This run uses the ASAP7 PDK with modified .lib files. The gates' delay, capacitance and power values were changed, so the results differ from those of the original ASAP7. The other PDK files (.lef, .gds, wire RC) are unchanged.

$ cat config.mk
export PLATFORM = asap7
export DESIGN_NAME = mux8_rr_scheduler
export DESIGN_NICKNAME = d
export VERILOG_FILES = /design/src/rtl/mux8_rr_scheduler.sv
export SDC_FILE = /design/constraint.sdc
export NUM_CORES = 1
export LEC_CHECK = 0
export ABC_AREA = 1
export BUFFER_PORTS_ARGS = -buffer_cell BUFx3_ASAP7_75t_R
export CELL_PAD_IN_SITES_DETAIL_PLACEMENT = 1
export CELL_PAD_IN_SITES_GLOBAL_PLACEMENT = 2
export CORE_ASPECT_RATIO = 0.5
export CORE_UTILIZATION = 43
export CORNER = TC
export CTS_BUF_LIST = BUFx8_ASAP7_75t_R
export CTS_CLUSTER_DIAMETER = 15
export CTS_CLUSTER_SIZE = 24
export DETAILED_ROUTE_END_ITERATION = 8
export GPL_TIMING_DRIVEN = 0
export PLACE_DENSITY_LB_ADDON = 0.1
export SLEW_MARGIN = 15
export SYNTH_ARGS = -nofsm -noshare
export SYNTH_HDL_FRONTEND = slang
export SYNTH_SLANG_ARGS = --single-unit
export TC_NLDM_LIB_FILES = /design/modified/asap7sc7p5t_AO_RVT_TT_nldm_211120.lib /design/modified/asap7sc7p5t_INVBUF_RVT_TT_nldm_220122.lib /design/modified/asap7sc7p5t_OA_RVT_TT_nldm_211120.lib /design/modified/asap7sc7p5t_SIMPLE_RVT_TT_nldm_211120.lib /design/modified/asap7sc7p5t_SEQ_RVT_TT_nldm_220123.lib
$ cat constraint.sdc
# times in ps, capacitances in fF
create_clock -name clk -period 470 [get_ports clk]
set_input_delay 70.5 -clock clk [delete_from_list [all_inputs] [get_ports clk]]
set_output_delay 70.5 -clock clk [all_outputs]
set_load 10 [all_outputs]
$ cat src/rtl/mux8_rr_scheduler.sv
// Round-robin owner scheduler for the shared 8:1 mux: drives the mux select and a
// one-hot grant, rotating ownership on done, withdrawal, disable or hold expiry.
module mux8_rr_scheduler #(
  parameter int HOLD = 4
) (
  input  logic       clk,
  input  logic       rst,
  input  logic       en,
  input  logic [7:0] req,
  input  logic       done,
  output logic [2:0] sel,
  output logic [7:0] grant,
  output logic       valid
);

  localparam logic [7:0] HOLD_INIT = 8'(HOLD - 1);

  typedef enum logic {IDLE, GRANT} state_t;

  state_t     state, stateNext;
  logic [2:0] ptr, ptrNext;
  logic [7:0] cnt, cntNext;
  logic [2:0] selNext;
  logic [7:0] grantNext;
  logic       validNext;
  logic [2:0] scanBase;
  logic [3:0] arbResult;
  logic       found;
  logic [2:0] pick;
  logic       relCond;

  // Returns {found, index} of the first set request at or after base, wrapping 7->0.
  // Scanning from the far end lets the nearest hit overwrite earlier ones.
  function automatic logic [3:0] arbitrate(input logic [7:0] r, input logic [2:0] base);
    logic [2:0] idx;
    logic [3:0] res;
    res = 4'b0000;
    for (int i = 7; i >= 0; i--) begin
      idx = base + 3'(i);
      if (r[idx]) res = {1'b1, idx};
    end
    return res;
  endfunction

  // While granting, the scan starts just past the current owner, which is where
  // the pointer lands on release; the owner itself is therefore checked last.
  assign scanBase  = (state == IDLE) ? ptr : (sel + 3'd1);
  assign arbResult = arbitrate(req, scanBase);
  assign found     = arbResult[3];
  assign pick      = arbResult[2:0];
  assign relCond   = done || (cnt == 8'd0) || !req[sel] || !en;

  always_comb begin
    stateNext = state;
    ptrNext   = ptr;
    cntNext   = cnt;
    selNext   = sel;
    grantNext = grant;
    validNext = valid;
    case (state)
      IDLE: begin
        grantNext = 8'h00;
        validNext = 1'b0;
        if (en && found) begin
          stateNext = GRANT;
          selNext   = pick;
          grantNext = 8'h01 << pick;
          validNext = 1'b1;
          cntNext   = HOLD_INIT;
        end
      end
      GRANT: begin
        if (relCond) begin
          ptrNext = sel + 3'd1;
          if (en && found) begin
            // Back-to-back handover, including a lone requester regranting itself.
            selNext   = pick;
            grantNext = 8'h01 << pick;
            validNext = 1'b1;
            cntNext   = HOLD_INIT;
          end else begin
            stateNext = IDLE;
            grantNext = 8'h00;
            validNext = 1'b0;
          end
        end else begin
          cntNext = cnt - 8'd1;
        end
      end
      default: begin
        stateNext = IDLE;
        grantNext = 8'h00;
        validNext = 1'b0;
      end
    endcase
  end

  always_ff @(posedge clk or posedge rst) begin
    if (rst) begin
      state <= IDLE;
      ptr   <= 3'd0;
      cnt   <= 8'd0;
      sel   <= 3'd0;
      grant <= 8'h00;
      valid <= 1'b0;
    end else begin
      state <= stateNext;
      ptr   <= ptrNext;
      cnt   <= cntNext;
      sel   <= selNext;
      grant <= grantNext;
      valid <= validNext;
    end
  end

endmodule
$ cat asap7_excerpts/config.mk
# Excerpt of asap7/config.mk
# The design's config.mk overrides what is set with ?=.
export DONT_USE_CELLS          = *x1p*_ASAP7* *xp*_ASAP7*
export DONT_USE_CELLS          += SDF* ICG*
export IO_PLACER_H             ?= M4
export IO_PLACER_V             ?= M5
export MIN_ROUTING_LAYER       ?= M2
export MIN_CLK_ROUTING_LAYER   ?= M4
export MAX_ROUTING_LAYER       ?= M7
$ cat asap7_excerpts/tech.lef
# Excerpt of asap7/lef/asap7_tech_1x_201209.lef
LAYER M2
  TYPE ROUTING ;
  DIRECTION HORIZONTAL ;
  WIDTH 0.018 ;
  PITCH 0.045 0.036 ;
END M2
LAYER M3
  TYPE ROUTING ;
  DIRECTION VERTICAL ;
  PITCH 0.036 ;
  WIDTH 0.018 ;
END M3
LAYER M4
  TYPE ROUTING ;
  DIRECTION HORIZONTAL ;
  PITCH 0.048 ;
  WIDTH 0.024 ;
END M4
LAYER M5
  TYPE ROUTING ;
  DIRECTION VERTICAL ;
  PITCH 0.048 ;
  WIDTH 0.024 ;
END M5
LAYER M6
  TYPE ROUTING ;
  DIRECTION HORIZONTAL ;
  PITCH 0.064 ;
  WIDTH 0.032 ;
END M6
LAYER M7
  TYPE ROUTING ;
  DIRECTION VERTICAL ;
  PITCH 0.064 ;
  WIDTH 0.032 ;
  TYPE ROUTING ;
  DIRECTION VERTICAL ;
END M7
# Excerpt of asap7/lef/asap7sc7p5t_28_R_1x_220121a.lef
SITE asap7sc7p5t
  CLASS CORE ;
  SIZE 0.054 BY 0.270 ;
END asap7sc7p5t
$ cat asap7_excerpts/setRC.tcl
# Excerpt of asap7/setRC.tcl
# kohm/um and fF/um, for estimates until the routed wires are extracted.
set_layer_rc -layer M2 -resistance 4.62311E-02 -capacitance 1.84542E-01
set_layer_rc -layer M3 -resistance 3.63251E-02 -capacitance 1.53955E-01
set_layer_rc -layer M4 -resistance 2.03083E-02 -capacitance 1.89434E-01
set_layer_rc -layer M5 -resistance 1.93005E-02 -capacitance 1.71593E-01
set_layer_rc -layer M6 -resistance 1.18619E-02 -capacitance 1.76146E-01
set_layer_rc -layer M7 -resistance 1.25311E-02 -capacitance 1.47030E-01
set_wire_rc -signal -resistance 3.23151E-02 -capacitance 1.73323E-01
set_wire_rc -clock -resistance 5.13971E-02 -capacitance 1.44549E-01
$ cat asap7_excerpts/modified/cells.lib
/* Modified .lib (not the original ASAP7 values) */
/* An excerpt, not the whole library; the values are the modified ones that the flow read. It holds,
   for a selection of cell families, the type with the most total area after synthesis of the first
   run. Some cells of the worst setup path after synthesis of the first run are included. Delay
   tables are given for some arcs of that path, cut to the rows and columns near its slews and
   loads. Of an arc's conditions, only those that set its delay on the path are kept. The other
   tables are samples, cut to their first index points. All files have the units and conditions of
   the first. Everything else is left out. */
/* /design/modified/asap7sc7p5t_AO_RVT_TT_nldm_211120.lib (modified) */
library (asap7sc7p5t_AO_RVT_TT_nldm_211120) {
  delay_model : table_lookup;
  capacitive_load_unit (1,ff);
  leakage_power_unit : "1pW";
  time_unit : "1ps";
  voltage_unit : "1V";
  nom_voltage : 0.7;
  lu_table_template (delay_template_7x7_x1) {
    variable_1 : input_net_transition;
    variable_2 : total_output_net_capacitance;
  }
  power_lut_template (power_template_7x7_x1) {
    variable_1 : input_transition_time;
    variable_2 : total_output_net_capacitance;
  }
  cell (AO21x2_ASAP7_75t_R) {
    area : 0.10206;
    pin (Y) {
      direction : output;
      function : "(A1 * A2) + (B)";
      max_capacitance : 92.16;
      timing () {
        related_pin : "B";
        timing_sense : positive_unate;
        timing_type : combinational;
        when : "(!A1 * A2)";
        cell_fall (delay_template_7x7_x1) {
          index_1 ("5, 10");
          index_2 ("1.44, 2.88, 5.76");
          values ( \
            "18.0124, 20.4862, 24.5718", \
            "18.9069, 21.3798, 25.464" \
          );
        }
      }
    }
    pin (A1) {
      direction : input;
      capacitance : 0.684297;
      rise_capacitance : 0.684297;
      fall_capacitance : 0.674982;
    }
    pin (A2) {
      direction : input;
      capacitance : 0.703314;
      rise_capacitance : 0.703314;
      fall_capacitance : 0.70282;
    }
    pin (B) {
      direction : input;
      capacitance : 0.704109;
      rise_capacitance : 0.695203;
      fall_capacitance : 0.704109;
    }
  }
  cell (AOI21x1_ASAP7_75t_R) {
    area : 0.11664;
    leakage_power () {
      value : 167.586;
    }
    pin (Y) {
      direction : output;
      function : "(!A1 * !B) + (!A2 * !B)";
      max_capacitance : 23.04;
      internal_power () {
        related_pin : "B";
        when : "(!A1 * !A2)";
        rise_power (power_template_7x7_x1) {
          index_1 ("5, 10");
          index_2 ("0.36, 0.72, 1.44");
          values ( \
            "0.324681, 0.329733, 0.335898", \
            "0.317327, 0.323611, 0.329295" \
          );
        }
      }
    }
    pin (A1) {
      direction : input;
      capacitance : 1.3684;
      rise_capacitance : 1.35156;
      fall_capacitance : 1.3684;
    }
    pin (A2) {
      direction : input;
      capacitance : 1.18485;
      rise_capacitance : 1.18485;
      fall_capacitance : 1.18383;
    }
    pin (B) {
      direction : input;
      capacitance : 1.39528;
      rise_capacitance : 1.39528;
      fall_capacitance : 1.39285;
    }
  }
}
/* /design/modified/asap7sc7p5t_INVBUF_RVT_TT_nldm_220122.lib (modified) */
library (asap7sc7p5t_INVBUF_RVT_TT_nldm_211120) {
  lu_table_template (delay_template_7x7_x1) {
    variable_1 : input_net_transition;
    variable_2 : total_output_net_capacitance;
  }
  cell (BUFx6f_ASAP7_75t_R) {
    area : 0.1458;
    leakage_power () {
      value : 319.232;
    }
    pin (Y) {
      direction : output;
      function : "A";
      max_capacitance : 184.32;
      timing () {
        related_pin : "A";
        timing_sense : positive_unate;
        timing_type : combinational;
        cell_rise (delay_template_7x7_x1) {
          index_1 ("5, 10, 20");
          index_2 ("2.88, 5.76");
          values ( \
            "8.37267, 9.75293", \
            "9.35934, 10.7367", \
            "11.2435, 12.6154" \
          );
        }
      }
    }
    pin (A) {
      direction : input;
      capacitance : 1.59982;
      rise_capacitance : 1.59825;
      fall_capacitance : 1.59982;
    }
  }
  cell (INVx1_ASAP7_75t_R) {
    area : 0.04374;
    leakage_power () {
      value : 38.3691;
    }
    pin (Y) {
      direction : output;
      function : "!A";
      max_capacitance : 46.08;
    }
    pin (A) {
      direction : input;
      capacitance : 0.805906;
      rise_capacitance : 0.805906;
      fall_capacitance : 0.805541;
    }
  }
  cell (INVx3_ASAP7_75t_R) {
    area : 0.0729;
    pin (Y) {
      direction : output;
      function : "!A";
      max_capacitance : 92.16;
      timing () {
        related_pin : "A";
        timing_sense : negative_unate;
        timing_type : combinational;
        cell_fall (delay_template_7x7_x1) {
          index_1 ("5, 10, 20, 40, 80");
          index_2 ("1.44, 2.88, 5.76, 11.52, 23.04");
          values ( \
            "5.17557, 6.80353, 10.0609, 16.5345, 29.3872", \
            "6.62354, 8.596, 11.8281, 18.3148, 31.196", \
            "8.63765, 11.3174, 15.4194, 22.084, 34.8045", \
            "11.2286, 14.9578, 20.5898, 29.0032, 42.2217", \
            "14.4998, 19.6985, 27.5328, 39.1659, 56.2759" \
          );
        }
      }
    }
    pin (A) {
      direction : input;
      capacitance : 2.29692;
      rise_capacitance : 2.29546;
      fall_capacitance : 2.29692;
    }
  }
}
/* /design/modified/asap7sc7p5t_OA_RVT_TT_nldm_211120.lib (modified) */
library (asap7sc7p5t_OA_RVT_TT_nldm_211120) {
  lu_table_template (delay_template_7x7_x1) {
    variable_1 : input_net_transition;
    variable_2 : total_output_net_capacitance;
  }
  cell (OAI21x1_ASAP7_75t_R) {
    area : 0.11664;
    pin (Y) {
      direction : output;
      function : "(!A1 * !A2) + (!B)";
      max_capacitance : 46.08;
      timing () {
        related_pin : "B";
        timing_sense : negative_unate;
        timing_type : combinational;
        when : "(!A1 * A2)";
        cell_fall (delay_template_7x7_x1) {
          index_1 ("5, 10, 20");
          index_2 ("0.72, 1.44, 2.88");
          values ( \
            "7.89834, 9.9791, 13.9889", \
            "9.42279, 11.4072, 15.4577", \
            "11.9213, 14.406, 18.5981" \
          );
        }
      }
    }
    pin (A1) {
      direction : input;
      capacitance : 1.3905;
      rise_capacitance : 1.3905;
      fall_capacitance : 1.37131;
    }
    pin (A2) {
      direction : input;
      capacitance : 1.19062;
      rise_capacitance : 1.19062;
      fall_capacitance : 1.19053;
    }
    pin (B) {
      direction : input;
      capacitance : 1.56336;
      rise_capacitance : 1.56069;
      fall_capacitance : 1.56336;
    }
  }
  cell (OAI22x1_ASAP7_75t_R) {
    area : 0.1458;
    leakage_power () {
      value : 170.666;
    }
    pin (Y) {
      direction : output;
      function : "(!A1 * !A2) + (!B1 * !B2)";
      max_capacitance : 46.08;
    }
    pin (A1) {
      direction : input;
      capacitance : 1.33784;
      rise_capacitance : 1.31777;
      fall_capacitance : 1.33784;
    }
    pin (A2) {
      direction : input;
      capacitance : 1.51025;
      rise_capacitance : 1.51025;
      fall_capacitance : 1.50786;
    }
    pin (B1) {
      direction : input;
      capacitance : 1.22343;
      rise_capacitance : 1.22134;
      fall_capacitance : 1.22343;
    }
    pin (B2) {
      direction : input;
      capacitance : 1.40224;
      rise_capacitance : 1.40224;
      fall_capacitance : 1.38288;
    }
  }
}
/* /design/modified/asap7sc7p5t_SIMPLE_RVT_TT_nldm_211120.lib (modified) */
library (asap7sc7p5t_SIMPLE_RVT_TT_nldm_211120) {
  lu_table_template (delay_template_7x7_x1) {
    variable_1 : input_net_transition;
    variable_2 : total_output_net_capacitance;
  }
  power_lut_template (power_template_7x7_x1) {
    variable_1 : input_transition_time;
    variable_2 : total_output_net_capacitance;
  }
  cell (AND2x2_ASAP7_75t_R) {
    area : 0.08748;
    leakage_power () {
      value : 124.322;
    }
    pin (Y) {
      direction : output;
      function : "(A * B)";
      max_capacitance : 92.16;
    }
    pin (A) {
      direction : input;
      capacitance : 0.483326;
      rise_capacitance : 0.483326;
      fall_capacitance : 0.470103;
    }
    pin (B) {
      direction : input;
      capacitance : 0.526322;
      rise_capacitance : 0.526025;
      fall_capacitance : 0.526322;
    }
  }
  cell (AND2x4_ASAP7_75t_R) {
    area : 0.1458;
    pin (Y) {
      direction : output;
      function : "(A * B)";
      max_capacitance : 184.32;
      timing () {
        related_pin : "B";
        timing_sense : positive_unate;
        timing_type : combinational;
        cell_rise (delay_template_7x7_x1) {
          index_1 ("10, 20");
          index_2 ("2.88, 5.76");
          values ( \
            "11.502, 13.5427", \
            "13.3249, 15.3605" \
          );
        }
      }
    }
    pin (A) {
      direction : input;
      capacitance : 1.02282;
      rise_capacitance : 1.02282;
      fall_capacitance : 1.00014;
    }
    pin (B) {
      direction : input;
      capacitance : 0.986417;
      rise_capacitance : 0.98545;
      fall_capacitance : 0.986417;
    }
  }
  cell (NAND2x1_ASAP7_75t_R) {
    area : 0.08748;
    leakage_power () {
      value : 106.746;
    }
    pin (Y) {
      direction : output;
      function : "(!A) + (!B)";
      max_capacitance : 46.08;
      timing () {
        related_pin : "A";
        timing_sense : negative_unate;
        timing_type : combinational;
        cell_rise (delay_template_7x7_x1) {
          index_1 ("10, 20, 40");
          index_2 ("1.44, 2.88");
          values ( \
            "10.7593, 14.8505", \
            "13.3157, 17.4576", \
            "17.9774, 22.8231" \
          );
        }
      }
    }
    pin (A) {
      direction : input;
      capacitance : 1.18822;
      rise_capacitance : 1.18822;
      fall_capacitance : 1.14477;
    }
    pin (B) {
      direction : input;
      capacitance : 1.1884;
      rise_capacitance : 1.18661;
      fall_capacitance : 1.1884;
    }
  }
  cell (NOR2x1_ASAP7_75t_R) {
    area : 0.08748;
    leakage_power () {
      value : 64.8296;
    }
    pin (Y) {
      direction : output;
      function : "(!A * !B)";
      max_capacitance : 46.08;
      timing () {
        related_pin : "A";
        timing_sense : negative_unate;
        timing_type : combinational;
        cell_rise (delay_template_7x7_x1) {
          index_1 ("20, 40, 80");
          index_2 ("0.72, 1.44, 2.88");
          values ( \
            "9.2992, 11.5207, 15.4641", \
            "11.5466, 14.2226, 18.8721", \
            "14.3868, 17.935, 23.7829" \
          );
        }
      }
      internal_power () {
        related_pin : "B";
        rise_power (power_template_7x7_x1) {
          index_1 ("5, 10");
          index_2 ("0.72, 1.44, 2.88");
          values ( \
            "0.155095, 0.158135, 0.160319", \
            "0.150178, 0.154855, 0.156152" \
          );
        }
      }
    }
    pin (A) {
      direction : input;
      capacitance : 1.05143;
      rise_capacitance : 1.01193;
      fall_capacitance : 1.05143;
    }
    pin (B) {
      direction : input;
      capacitance : 1.06804;
      rise_capacitance : 1.06804;
      fall_capacitance : 1.06545;
    }
  }
  cell (OR3x1_ASAP7_75t_R) {
    area : 0.08748;
    leakage_power () {
      value : 74.0899;
    }
    pin (Y) {
      direction : output;
      function : "(A) + (B) + (C)";
      max_capacitance : 46.08;
      timing () {
        related_pin : "A";
        timing_sense : positive_unate;
        timing_type : combinational;
        cell_rise (delay_template_7x7_x1) {
          index_1 ("5, 10, 20");
          index_2 ("0.72, 1.44");
          values ( \
            "12.7725, 15.7104", \
            "14.3812, 17.3135", \
            "17.1412, 20.0806" \
          );
        }
      }
    }
    pin (A) {
      direction : input;
      capacitance : 0.869518;
      rise_capacitance : 0.869518;
      fall_capacitance : 0.866436;
    }
    pin (B) {
      direction : input;
      capacitance : 0.813001;
      rise_capacitance : 0.796362;
      fall_capacitance : 0.813001;
    }
    pin (C) {
      direction : input;
      capacitance : 0.813422;
      rise_capacitance : 0.79523;
      fall_capacitance : 0.813422;
    }
  }
  cell (TIEHIx1_ASAP7_75t_R) {
    area : 0.04374;
    leakage_power () {
      value : 1.28894;
    }
    pin (H) {
      direction : output;
      function : "1";
    }
  }
  cell (XOR2x1_ASAP7_75t_R) {
    area : 0.17496;
    pin (Y) {
      direction : output;
      function : "(A * !B) + (!A * B)";
      max_capacitance : 46.08;
      timing () {
        related_pin : "B";
        timing_sense : positive_unate;
        timing_type : combinational;
        when : "!A";
        cell_rise (delay_template_7x7_x1) {
          index_1 ("40, 80");
          index_2 ("2.88, 5.76, 11.52");
          values ( \
            "29.1221, 38.4507, 56.8528", \
            "34.0564, 43.3017, 61.6963" \
          );
        }
      }
    }
    pin (A) {
      direction : input;
      capacitance : 1.53419;
      rise_capacitance : 1.53419;
      fall_capacitance : 1.51781;
    }
    pin (B) {
      direction : input;
      capacitance : 1.53781;
      rise_capacitance : 1.53781;
      fall_capacitance : 1.49561;
    }
  }
  cell (XOR2x2_ASAP7_75t_R) {
    area : 0.16038;
    leakage_power () {
      value : 354.157;
    }
    pin (Y) {
      direction : output;
      function : "(A * !B) + (!A * B)";
      max_capacitance : 92.16;
    }
    pin (A) {
      direction : input;
      capacitance : 0.930045;
      rise_capacitance : 0.847538;
      fall_capacitance : 0.930045;
    }
    pin (B) {
      direction : input;
      capacitance : 0.981751;
      rise_capacitance : 0.981751;
      fall_capacitance : 0.97398;
    }
  }
}
/* /design/modified/asap7sc7p5t_SEQ_RVT_TT_nldm_220123.lib (modified) */
library (asap7sc7p5t_SEQ_RVT_TT_nldm_220123) {
  lu_table_template (delay_template_7x7) {
    variable_1 : input_net_transition;
    variable_2 : total_output_net_capacitance;
  }
  power_lut_template (passive_power_template_7x1) {
    variable_1 : input_transition_time;
  }
  cell (DFFASRHQNx1_ASAP7_75t_R) {
    area : 0.37908;
    leakage_power () {
      value : 337.609;
    }
    pin (QN) {
      direction : output;
      function : "IQN";
      max_capacitance : 46.08;
      timing () {
        related_pin : "CLK";
        timing_sense : non_unate;
        timing_type : rising_edge;
        cell_rise (delay_template_7x7) {
          index_1 ("5, 10");
          index_2 ("2.88, 5.76");
          values ( \
            "53.3013, 64.8691", \
            "54.7189, 66.2875" \
          );
        }
      }
    }
    pin (CLK) {
      direction : input;
      capacitance : 0.671204;
      rise_capacitance : 0.671204;
      fall_capacitance : 0.668589;
      internal_power () {
        when : "(!D * !RESETN * !SETN * !QN)";
        rise_power (passive_power_template_7x1) {
          index_1 ("5, 10, 20");
          values ( \
            "0.275024, 0.272031, 0.267005" \
          );
        }
      }
    }
    pin (D) {
      direction : input;
      capacitance : 0.814435;
      rise_capacitance : 0.814435;
      fall_capacitance : 0.810195;
    }
    pin (RESETN) {
      direction : input;
      capacitance : 1.0727;
      rise_capacitance : 1.0727;
      fall_capacitance : 1.06912;
    }
    pin (SETN) {
      direction : input;
      capacitance : 1.5652;
      rise_capacitance : 1.562;
      fall_capacitance : 1.5652;
    }
    ff (IQN,IQNN) {
      clear : "!SETN";
      clocked_on : "CLK";
      next_state : "!D";
      preset : "!RESETN";
    }
  }
}
# results with the modified .lib
# ---- Use of the excerpt's cells after synthesis of the first run
# cell_type n total_area_um2
set synth_cell_usage {}
lappend synth_cell_usage {DFFASRHQNx1 24 9.098}
lappend synth_cell_usage {NOR2x1 46 4.024}
lappend synth_cell_usage {AOI21x1 23 2.683}
lappend synth_cell_usage {NAND2x1 29 2.537}
lappend synth_cell_usage {AND2x2 23 2.012}
lappend synth_cell_usage {INVx1 32 1.400}
lappend synth_cell_usage {XOR2x2 6 0.962}
lappend synth_cell_usage {OAI22x1 5 0.729}
lappend synth_cell_usage {OAI21x1 6 0.700}
lappend synth_cell_usage {AO21x2 6 0.612}
lappend synth_cell_usage {AND2x4 3 0.437}
lappend synth_cell_usage {XOR2x1 2 0.350}
lappend synth_cell_usage {BUFx6f 2 0.292}
lappend synth_cell_usage {OR3x1 3 0.262}
lappend synth_cell_usage {INVx3 3 0.219}
lappend synth_cell_usage {TIEHIx1 1 0.044}
lappend synth_cell_usage {{other types (17)} 68 7.130}
lappend synth_cell_usage {{all cells} 282 33.490}

# ---- Slew, load and delay along the worst setup path after synthesis of the first run
# Ideal clock, no wire load.
dict set report synth_path_start {
  kind {register to register}
  launch_clock_arrival_ps 0.0
}
# cell_type pins edges input_transition_ps output_load_fF arc_delay_ps out_arrival_ps
set synth_arcs {}
lappend synth_arcs {DFFASRHQNx1 {CLK -> QN} {rise -> rise} 0.0 4.18 57.1 57.1}
lappend synth_arcs {INVx3 {A -> Y} {rise -> fall} 41.1 12.22 30.1 87.2}
lappend synth_arcs {NOR2x1 {A -> Y} {fall -> rise} 36.2 1.07 12.4 99.6}
lappend synth_arcs {NOR2x1 {B -> Y} {rise -> fall} 12.4 1.86 9.5 109.1}
lappend synth_arcs {AOI21x1 {A2 -> Y} {fall -> rise} 13.3 9.90 34.2 143.3}
lappend synth_arcs {XOR2x1 {B -> Y} {rise -> rise} 64.3 3.93 35.5 178.8}
lappend synth_arcs {INVx2 {A -> Y} {rise -> fall} 36.6 2.99 17.3 196.1}
lappend synth_arcs {NAND2x1 {A -> Y} {fall -> rise} 19.0 1.54 13.3 209.4}
lappend synth_arcs {AND2x4 {B -> Y} {rise -> rise} 15.6 3.24 12.8 222.2}
lappend synth_arcs {INVx3 {A -> Y} {rise -> fall} 7.2 2.75 7.4 229.6}
lappend synth_arcs {AO21x2 {B -> Y} {fall -> fall} 8.4 2.60 20.6 250.2}
lappend synth_arcs {INVx2 {A -> Y} {fall -> rise} 11.4 1.56 9.2 259.4}
lappend synth_arcs {OAI21x1 {B -> Y} {rise -> fall} 10.2 1.18 10.8 270.2}
lappend synth_arcs {AOI21x1 {A2 -> Y} {fall -> rise} 13.7 4.29 18.9 289.1}
lappend synth_arcs {AND2x2 {B -> Y} {rise -> rise} 31.8 1.37 15.3 304.4}
lappend synth_arcs {AO21x2 {A1 -> Y} {rise -> rise} 6.9 0.81 13.6 318.0}
dict set report synth_capture {
  t_arrival_ps 318.0
  t_required_ps 454.9
  slack_ps 136.9
}

# results with the modified .lib
==> results.tsv, run 1 <==
metric	value	unit
outcome	completed	
endpoint class of the critical path	flop	
post_cts resized	0	
worst path required time	483	ps
Port Buf Inserts	23	
vias in the first global route	2369	
# hold bufs at CTS	0	
Tcrit/Tclk final	0.769	
Synth area leader	DFFASRHQNx1	
Ant. Diodes	0	
most frequent cells after synthesis	46 x NOR2x1, 32 x INVx1, 29 x NAND2x1	
first-pass GRT wire length	1.08	mm
GRT Overall Usage	0.0695	
hold path start	cnt[6]$_DFF_PP0_	
DR pass1 iterations	3	
Via-to-Cell Ratio	6.45	
Power Density	21400	nW/um2
FF-to-FF End	grant[4]$_DFFE_PP0P_	
top cell type's share of synthesized area	0.272	
Placed Area	38.1	um2
Row Count	22	
WL final	654	um
cell count after synthesis	282	
DRC Markers	0	
Longest Clk Path Bufs	2	
M4 Usage GRT	0.00960	
measured slew at the worst slew-check pin	107	ps
Syn Std Cell Area	33.5	um2
Global Route M2 Usage	0.169	
# IOs	24	
# clock sinks	24	
M3 usage	0.140	
Clock Root Buffer	BUFx8	
Slew Limit Fails	0	
flop2flop setup slack	108	ps
post-route setup TNS	0	ps
setup violators final	0	
area growth from synthesis to layout	15.3	%
CP Class	flop to flop	
Avg WL per Cell	1.73	um
R2R cell count	14	
Worst-path clk slew	12	ps
synthesized flop and latch total	24	
count of different cell masters after synthesis	33	
Min-Delay Endpoint	cnt[6]$_DFF_PP0_	
crit path DAT	374	ps
Final nets	347	
yosys warns	1	
Worst-Skew Late Latency	27	ps
pin count of the biggest net entering global routing	13	
Num CTS Buffers	3	
core box area	73.8	um2
postcts setup bufs	0	
H-tree depth	1	
gr ovfl total	0	
post-route cell area	38.6	um2
Design Power	0.825	mW
ys async rst share	1.00	
Post-Syn Area per Cell	0.119	um2
RSZ-0062 raised after global routing	false	
reg2reg start	state$_DFF_PP0_	
initial core utilization	0.454	
maximum achievable frequency	2.77	GHz
worst hold path class	flop to flop	
Post-synth top flop	DFFASRHQNx1	
RePlAce Congestion	0.500	
Synth area leaders	DFFASRHQNx1 27%, NOR2x1 12%, AOI21x1 8.0%	
top-count cell post-synth	NOR2x1	
die footprint	119	um2
share of layout cells above drive strength 1	0.279	
Final Hold Fails	0	
Seq/Total Area, Yosys	0.272	
fin crit period	362	ps
Most Crowded Layer GR	M2	
Die Y	8.24	um
skew final	1.92	ps
total number of vias	2430	
TritonCTS clock tree	built	
DP Wirelength	548	um
Pleak	28.0	nW
Initial DRC Count	31	
Max Cap Viol	0	
Worst Setup Start Kind	flop	
Max VDD drop	4.96	mV
Die X	14.5	um
Final ANT Viol Nets	0	
hold path cells	1	
relative slew slack	0.665	
CP Max Fanout	9	
-- worst max-delay path by stage --
stage | start | endpoint | slack, ps | depth (start not counted)
4_1_cts | state$_DFF_PP0_ | grant[4]$_DFFE_PP0P_ | 108 | 14
3_5_place_dp | state$_DFF_PP0_ | grant[4]$_DFFE_PP0P_ | 112 | 14
2_1_floorplan | sel[2]$_DFFE_PP0P_ | grant[4]$_DFFE_PP0P_ | 137 | 15
5_1_grt | state$_DFF_PP0_ | grant[4]$_DFFE_PP0P_ | 95 | 14
6_report | state$_DFF_PP0_ | grant[4]$_DFFE_PP0P_ | 108 | 14
3_3_place_gp | state$_DFF_PP0_ | grant[4]$_DFFE_PP0P_ | 113 | 14
-- metal layers --
layer | share of wire | wire (um)
M2 | 0.45 | 295
M3 | 0.47 | 309
M4 | 0.044 | 29
M5 | 0.031 | 20
M6 | 0 | 0
M7 | 0 | 0
-- registers in the layout, indices dropped and copies added (netlist names) --
| name | cells |
|---|---|
| cnt | 8 |
| grant | 8 |
| ptr | 3 |
| sel | 3 |
| state | 1 |
| valid | 1 |
-- worst max-delay path, stage by stage, from the launching register on --
cell and delay (ps):
DFFASRHQNx1 65, INVx2 31, NOR2x1 13, AOI21x1 39, NAND2x2 25, XOR2x2 36
NAND2x1 13, AO21x1 21, AND2x2 13, AOI21x1 10, BUFx6f 13, AND2x4 16
INVx4 11, NOR2x2 14, AO21x2 17
-- layout make-up --
class                      instances  area [um2]
tap                               44        1.28
multi-input combinational        210        21.7
inverter                          40        1.94
clock buffer                       3       0.525
sequential                        24        9.10
timing repair buffer              25        2.30
tie                               24        1.05
buffer                             7       0.729
fill                             559        35.2
-- stage by stage --
step	hold WS (ps)	util	setup WS (ps)	cells
after floorplan	52.2	-	137	305
after global placement	54.5	0.512	113	372
after detailed placement	55.4	0.516	112	374
after CTS	55.3	0.523	108	377
after global routing	57.6	0.523	94.9	377
final	55.0	0.523	108	377
-- cells in the final DEF, fill, tap and decap left out, drive strengths merged --
| cell | Yosys | routed |
|---|---|---|
| NAND2 | 30 | 30 |
| XNOR2 | 2 | 2 |
| OR3 | 3 | 3 |
| XOR2 | 8 | 8 |
| AO21 | 32 | 32 |
| OAI21 | 6 | 6 |
| AOI21 | 23 | 23 |
| BUF | 7 | 35 |
| INV | 40 | 40 |
| TIEHI | 1 | 24 |
| AND5 | 2 | 2 |
| OA21 | 1 | 1 |
| OA211 | 2 | 2 |
| DFFASRHQN | 24 | 24 |
| AND2 | 26 | 26 |
| AO31 | 4 | 4 |
| OAI22 | 5 | 5 |
| NOR3 | 1 | 1 |
| NOR2 | 48 | 48 |
| AND3 | 17 | 17 |
-- kinds of logic (layout without fill, tap and decap cells) --
kind of cell	after synthesis	after routing	share of synthesized area
AND/OR/NAND/NOR	127	127	0.351
AO/OA/AOI/OAI	73	73	0.247
buffers and inverters	47	75	0.0797
flip-flops	24	24	0.272
XOR/XNOR	10	10	0.0492
other	1	24	0.00131
-- where the power goes --
group          total (mW)  switching [mW]  internal [mW]
sequential         0.0834          0.0123         0.0711
combinational       0.691           0.429          0.262
clock              0.0507          0.0236         0.0270
(Power assumes the default switching activity.)
==> inputs of run 2 (changes only) <==
- CORE_UTILIZATION: 43 -> 40
- clock period: 470 -> 360 ps (I/O delays scaled with it)
# results with the modified .lib
==> results.tsv, run 2 (synthesized netlist as in run 1, its figures left out) <==
metric	value	unit	change
outcome	completed		
DR pass1 iterations	3		unchanged
core box area	80.1	um2	+8.6%
WL M2	306	um	+3.7%
fin crit period	342	ps	-19.4 ps
flop2flop setup slack	18	ps	-91 ps
post_cts resized	0		unchanged
reg2reg start	state$_DFF_PP0_		
Final Hold Fails	0		unchanged
Slew Limit Fails	0		unchanged
CP Class	flop to flop		
# clock sinks	24		unchanged
cell family with most CP delay	simple AND/OR/NAND/NOR gates		
Pleak	28.4	nW	+1.4%
footprint of the multi-input gates	21.7	um2	unchanged
fin util	0.487		-0.0363
# hold bufs at CTS	0		unchanged
gr ovfl total	0		unchanged
CP Cell Sequence	AND2x2 > NOR2x1 > BUFx3 > BUFx2 > NOR2x1 > AOI21x1 > AOI21x1 > NOR2x1 > NAND2x1 > AO21x1 > AND2x2 > AOI21x1 > BUFx6f > AND2x4 > INVx4 > NOR2x2 > AO21x2		
Ant. Diodes	0		unchanged
Row Count	23		+4.5%
die footprint	127	um2	+6.1%
endpoint class of the critical path	flop		
Final ANT Viol Nets	0		unchanged
Worst Setup SP	state$_DFF_PP0_		
leading cell type in the layout, fill and taps excluded	NOR2x1		
# IOs	24		unchanged
WL final	672	um	+2.8%
area growth from synthesis to layout	16.5	%	
Longest Clk Path Bufs	2		unchanged
CP max-delay cell	DFFASRHQNx1		
Worst Setup Start Kind	flop		
Port Buf Inserts	23		unchanged
Tcrit/Tclk final	0.950		+0.181
worst hold path class	primary input to flop		
RSZ-0062 raised after global routing	false		
maximum achievable frequency	2.92	GHz	+5.7%
crit path DAT	355	ps	-19 ps
setup violators final	0		unchanged
GRT Overall Usage	0.0668		-0.00271
Top Registers	cnt (8), grant (8)		
DP Wirelength	554	um	+1.2%
routed wl M3	317	um	+2.6%
share of layout cells above drive strength 1	0.291		+0.0115
Initial DRC Count	39		+26%
hold path start	en		
Via-to-Cell Ratio	6.31		-2.2%
RePlAce Congestion	0.517		+3.5%
pin count of the biggest net entering global routing	25		+12
first-pass GRT wire length	1.10	mm	+1.1%
Final nets	350		+0.86%
slowest stage delay, CP	66	ps	about the same
post-route setup TNS	0	ps	unchanged
CP Buf/Inv Count	4		+1
Num CTS Buffers	3		unchanged
TritonCTS clock tree	built		
total number of vias	2415		-0.62%
Avg WL per Cell	1.75	um	+1.1%
Die Y	8.47	um	+2.8%
initial core utilization	0.418		-0.0361
Worst-path clk slew	12	ps	about the same
Worst-Skew Late Latency	28	ps	about the same
measured slew at the worst slew-check pin	150	ps	+42.9 ps
Die X	14.9	um	+3.2%
Seq. cell area	9.10	um2	unchanged
Clock Root Buffer	BUFx8		
postcts setup bufs	3		+3
relative slew slack	0.531		-0.134
skew final	2.10	ps	+0.175 ps
# fillers	597		+6.8%
Max Cap Viol	0		unchanged
WL M4	24	um	-17%
DRC Markers	0		unchanged
vias in the first global route	2372		+0.13%
worst path required time	373	ps	-110 ps
CP Max Fanout	10		+1
most frequent cells in the layout	46 x NOR2x1, 31 x INVx1, 29 x NAND2x1, 28 x BUFx3, 26 x AO21x1		
Power Density	28300	nW/um2	+32%
Max VDD drop	6.75	mV	+36%
H-tree depth	1		unchanged
run 2: final cells by class:
| type | count | share of cell area |
|---|---|---|
| flip-flops and latches | 24 | 0.233 |
| well taps | 46 | 0.0344 |
| clock buffers | 3 | 0.0134 |
| multi-input cells | 210 | 0.555 |
| repair buffers | 28 | 0.0657 |
| inverters | 40 | 0.0501 |
| tie cells | 24 | 0.0269 |
| clock inverters | 1 | 0.00224 |
| plain buffers | 7 | 0.0187 |
run 2: worst paths after layout:
kind,to,cells after the start
hold reg to reg,cnt[6]$_DFF_PP0_,1
max in group asynchronous,state$_DFF_PP0_,2
hold / removal,state$_DFF_PP0_,4
setup / recovery,grant[7]$_DFFE_PP0P_,17
min in group asynchronous,grant[0]$_DFFE_PP0P_,2
setup reg to reg,grant[7]$_DFFE_PP0P_,17
run 2: power by group:
group          internal [mW]  switching (mW)
logic                  0.361           0.564
clock network         0.0365          0.0348
registers             0.0927          0.0166
run 2: tightest hold or removal path: stages:
cell	delay (ps)
BUFx3	8
INVx1	8
AOI21x1	7
BUFx6f	10
run 2: routing by layer:
| metal | vias up | track usage | part of all wire |
|---|---|---|---|
| M4 | 24 | 0.00682 | 0.036 |
| M2 | 1338 | 0.160 | 0.46 |
| M7 | - | 0 | 0 |
| M6 | 0 | 0 | 0 |
| M5 | 0 | 0.0179 | 0.034 |
| M1 | 988 | - | - |
| M3 | 65 | 0.137 | 0.47 |
run 2: through the flow:
step	total power, mW	cells	cell area (um2)	setup slack, ps	hold slack, ps
detailed placement	1.02	374	37.9	-2.87	54.9
global route	1.15	383	39.0	2.42	53.5
CTS	1.10	381	38.8	4.76	52.5
global placement	1.01	374	37.8	1.96	54.4
floorplan	0.922	305	34.5	26.9	52.2
finish	1.10	383	39.0	17.9	52.4
==> inputs of run 3 (changes only) <==
- BUFFER_PORTS_ARGS: -buffer_cell BUFx3_ASAP7_75t_R -> not set
- CORE_UTILIZATION: 40 -> 42
- DONT_BUFFER_PORTS: not set -> 1
# results with the modified .lib
==> results.tsv, run 3 (synthesized netlist as in run 1, its figures left out) <==
metric	value	unit	change
Reg power frac	0.100		about the same
Avg WL per Cell	1.79	um	+1.8%
fin util	0.473		-0.0143
DP Wirelength	530	um	-4.4%
CP max-delay cell	DFFASRHQNx1		
# fillers	550		-7.9%
measured slew at the worst slew-check pin	147	ps	-3.23 ps
Final ANT Viol Nets	0		unchanged
leading cell type in the layout, fill and taps excluded	NOR2x1		
R2R cell count	11		-6
post-route cell area	36.9	um2	-5.4%
WL M4	29	um	+21%
worst path required time	372	ps	about the same
# hold bufs at CTS	0		unchanged
Net Switching	0.603	mW	-1.9%
Initial DRC Count	61		+56%
skew final	2.26	ps	+0.164 ps
Power Density	29000	nW/um2	+2.6%
area growth from synthesis to layout	10.3	%	
Clk pwr share	0.062		-0.003
Worst-path clk slew	13	ps	about the same
maximum achievable frequency	2.92	GHz	-0.23%
die footprint	122	um2	-3.9%
Int Power	0.469	mW	-4.3%
CP Class	flop to flop		
total number of vias	2313		-4.2%
WL final	641	um	-4.6%
Ant. Diodes	0		unchanged
WL M2	297	um	-2.9%
RSZ-0062 raised after global routing	false		
core box area	78.1	um2	-2.5%
Final nets	327		-6.6%
TritonCTS clock tree	built		
fin crit period	343	ps	+0.773 ps
GRT Overall Usage	0.0690		+0.00217
Row Count	23		unchanged
Die X	14.6	um	-2.1%
slowest stage delay, CP	49	ps	-17 ps
H-tree depth	1		unchanged
switch share	0.563		+0.00604
endpoint class of the critical path	flop		
Top Registers	cnt (8), grant (8)		
initial core utilization	0.429		+0.0108
Die Y	8.31	um	-1.8%
routed wl M3	289	um	-8.8%
Clock Root Buffer	BUFx8		
Placed Area	35.9	um2	-5.3%
gr ovfl total	0		unchanged
crit path DAT	355	ps	about the same
CP Buf/Inv Count	4		unchanged
Num CTS Buffers	3		unchanged
hold path cells	3		-1
CP Cell Sequence	BUFx6f > INVx3 > OR3x1 > OA211x2 > NAND2x1 > AND5x1 > AND2x2 > INVx1 > AND2x4 > INVx4 > OA21x2		
RePlAce Congestion	0.496		-4.2%
Worst-Skew Late Latency	28	ps	about the same
worst hold path class	primary input to flop		
Slew Limit Fails	0		unchanged
vias in the first global route	2290		-3.5%
first-pass GRT wire length	1.09	mm	-0.18%
Tcrit/Tclk final	0.952		+0.00215
CP Max Fanout	10		unchanged
# clock sinks	24		unchanged
Longest Clk Path Bufs	2		unchanged
setup violators final	0		unchanged
share of layout cells above drive strength 1	0.236		-0.0544
relative slew slack	0.541		+0.0101
Via-to-Cell Ratio	6.44		+2.2%
Pleak	26.0	nW	-8.4%
post-route setup TNS	0	ps	unchanged
post_cts resized	0		unchanged
Max VDD drop	7.12	mV	+5.5%
# IOs	24		unchanged
cell family with most CP delay	simple AND/OR/NAND/NOR gates		
Port Buf Inserts	0		-100%
pin count of the biggest net entering global routing	25		unchanged
most frequent cells in the layout	46 x NOR2x1, 31 x INVx1, 29 x NAND2x1, 26 x AO21x1		
Worst Setup Start Kind	flop		
outcome	completed		
Final Hold Fails	0		unchanged
DR pass1 iterations	2		-1
Logic pwr share	0.839		+0.002
DRC Markers	0		unchanged
Max Used Layer	M5		
Max Cap Viol	0		unchanged
Stages on worst setup path	11		-6
run 3: cell count changes in the layout (fill, tap and decap cells not counted), sizes merged:
cell  before  now
BUF       38   15
INV       41   40
run 3: timing repair:
action,in CTS,in global routing
setup buffers,4,1
setup endpoints to repair,3,2
pin swaps,1,0
run 3: routing by layer:
layer,track usage,vias up
M7,0,-
M1,-,946
M2,0.171,1271
M5,0.0175,0
M6,0,0
M3,0.135,70
M4,0.00985,26
run 3: worst min-delay path, delay by kind of cell:
kind	cells	cell delay, ps
buffers and inverters	2	17
AO/OA/AOI/OAI	1	7
run 3: final cells by class:
type,count,area (um2),area share
clock buffers,3,0.525,0.0142
flip-flops and latches,24,9.10,0.246
well taps,46,1.34,0.0363
tie cells,24,1.05,0.0284
repair buffers,5,0.554,0.0150
multi-input cells,210,21.7,0.587
inverters,40,1.95,0.0529
plain buffers,7,0.729,0.0197
run 3: through the flow:
| stage | hold WS, ps | power, mW | worst slack, ps | std cells |
|---|---|---|---|---|
| floorplan | 52.2 | 0.922 | 26.9 | 305 |
| global placement | 54.6 | 0.983 | 3.95 | 351 |
| detailed placement | 55.2 | 0.990 | 1.91 | 351 |
| CTS | 43.8 | 1.08 | 14.1 | 358 |
| global route | 44.3 | 1.12 | 4.48 | 359 |
| finish | 43.0 | 1.07 | 17.1 | 359 |
run 3: path summary, 6_finish.rpt:
check                                    from              endpoint  slack (ps)
setup / recovery           sel[0]$_DFFE_PP0P_      cnt[3]$_DFF_PP0_          17
setup reg to reg           sel[0]$_DFFE_PP0P_      cnt[3]$_DFF_PP0_          17
hold reg to reg              cnt[6]$_DFF_PP0_      cnt[6]$_DFF_PP0_          55
min in group asynchronous                 rst  grant[0]$_DFFE_PP0P_          50
max in group asynchronous                 rst       state$_DFF_PP0_         286
hold / removal                             en       state$_DFF_PP0_          43
run 3: power groups by stage:
stage	sequential (mW)	clock, mW	combinational [mW]
detailed placement	0.110	0	0.880
global route	0.108	0.0687	0.943
floorplan	0.109	0	0.814
global placement	0.110	0	0.873
finish	0.107	0.0661	0.899
CTS	0.109	0.0668	0.902
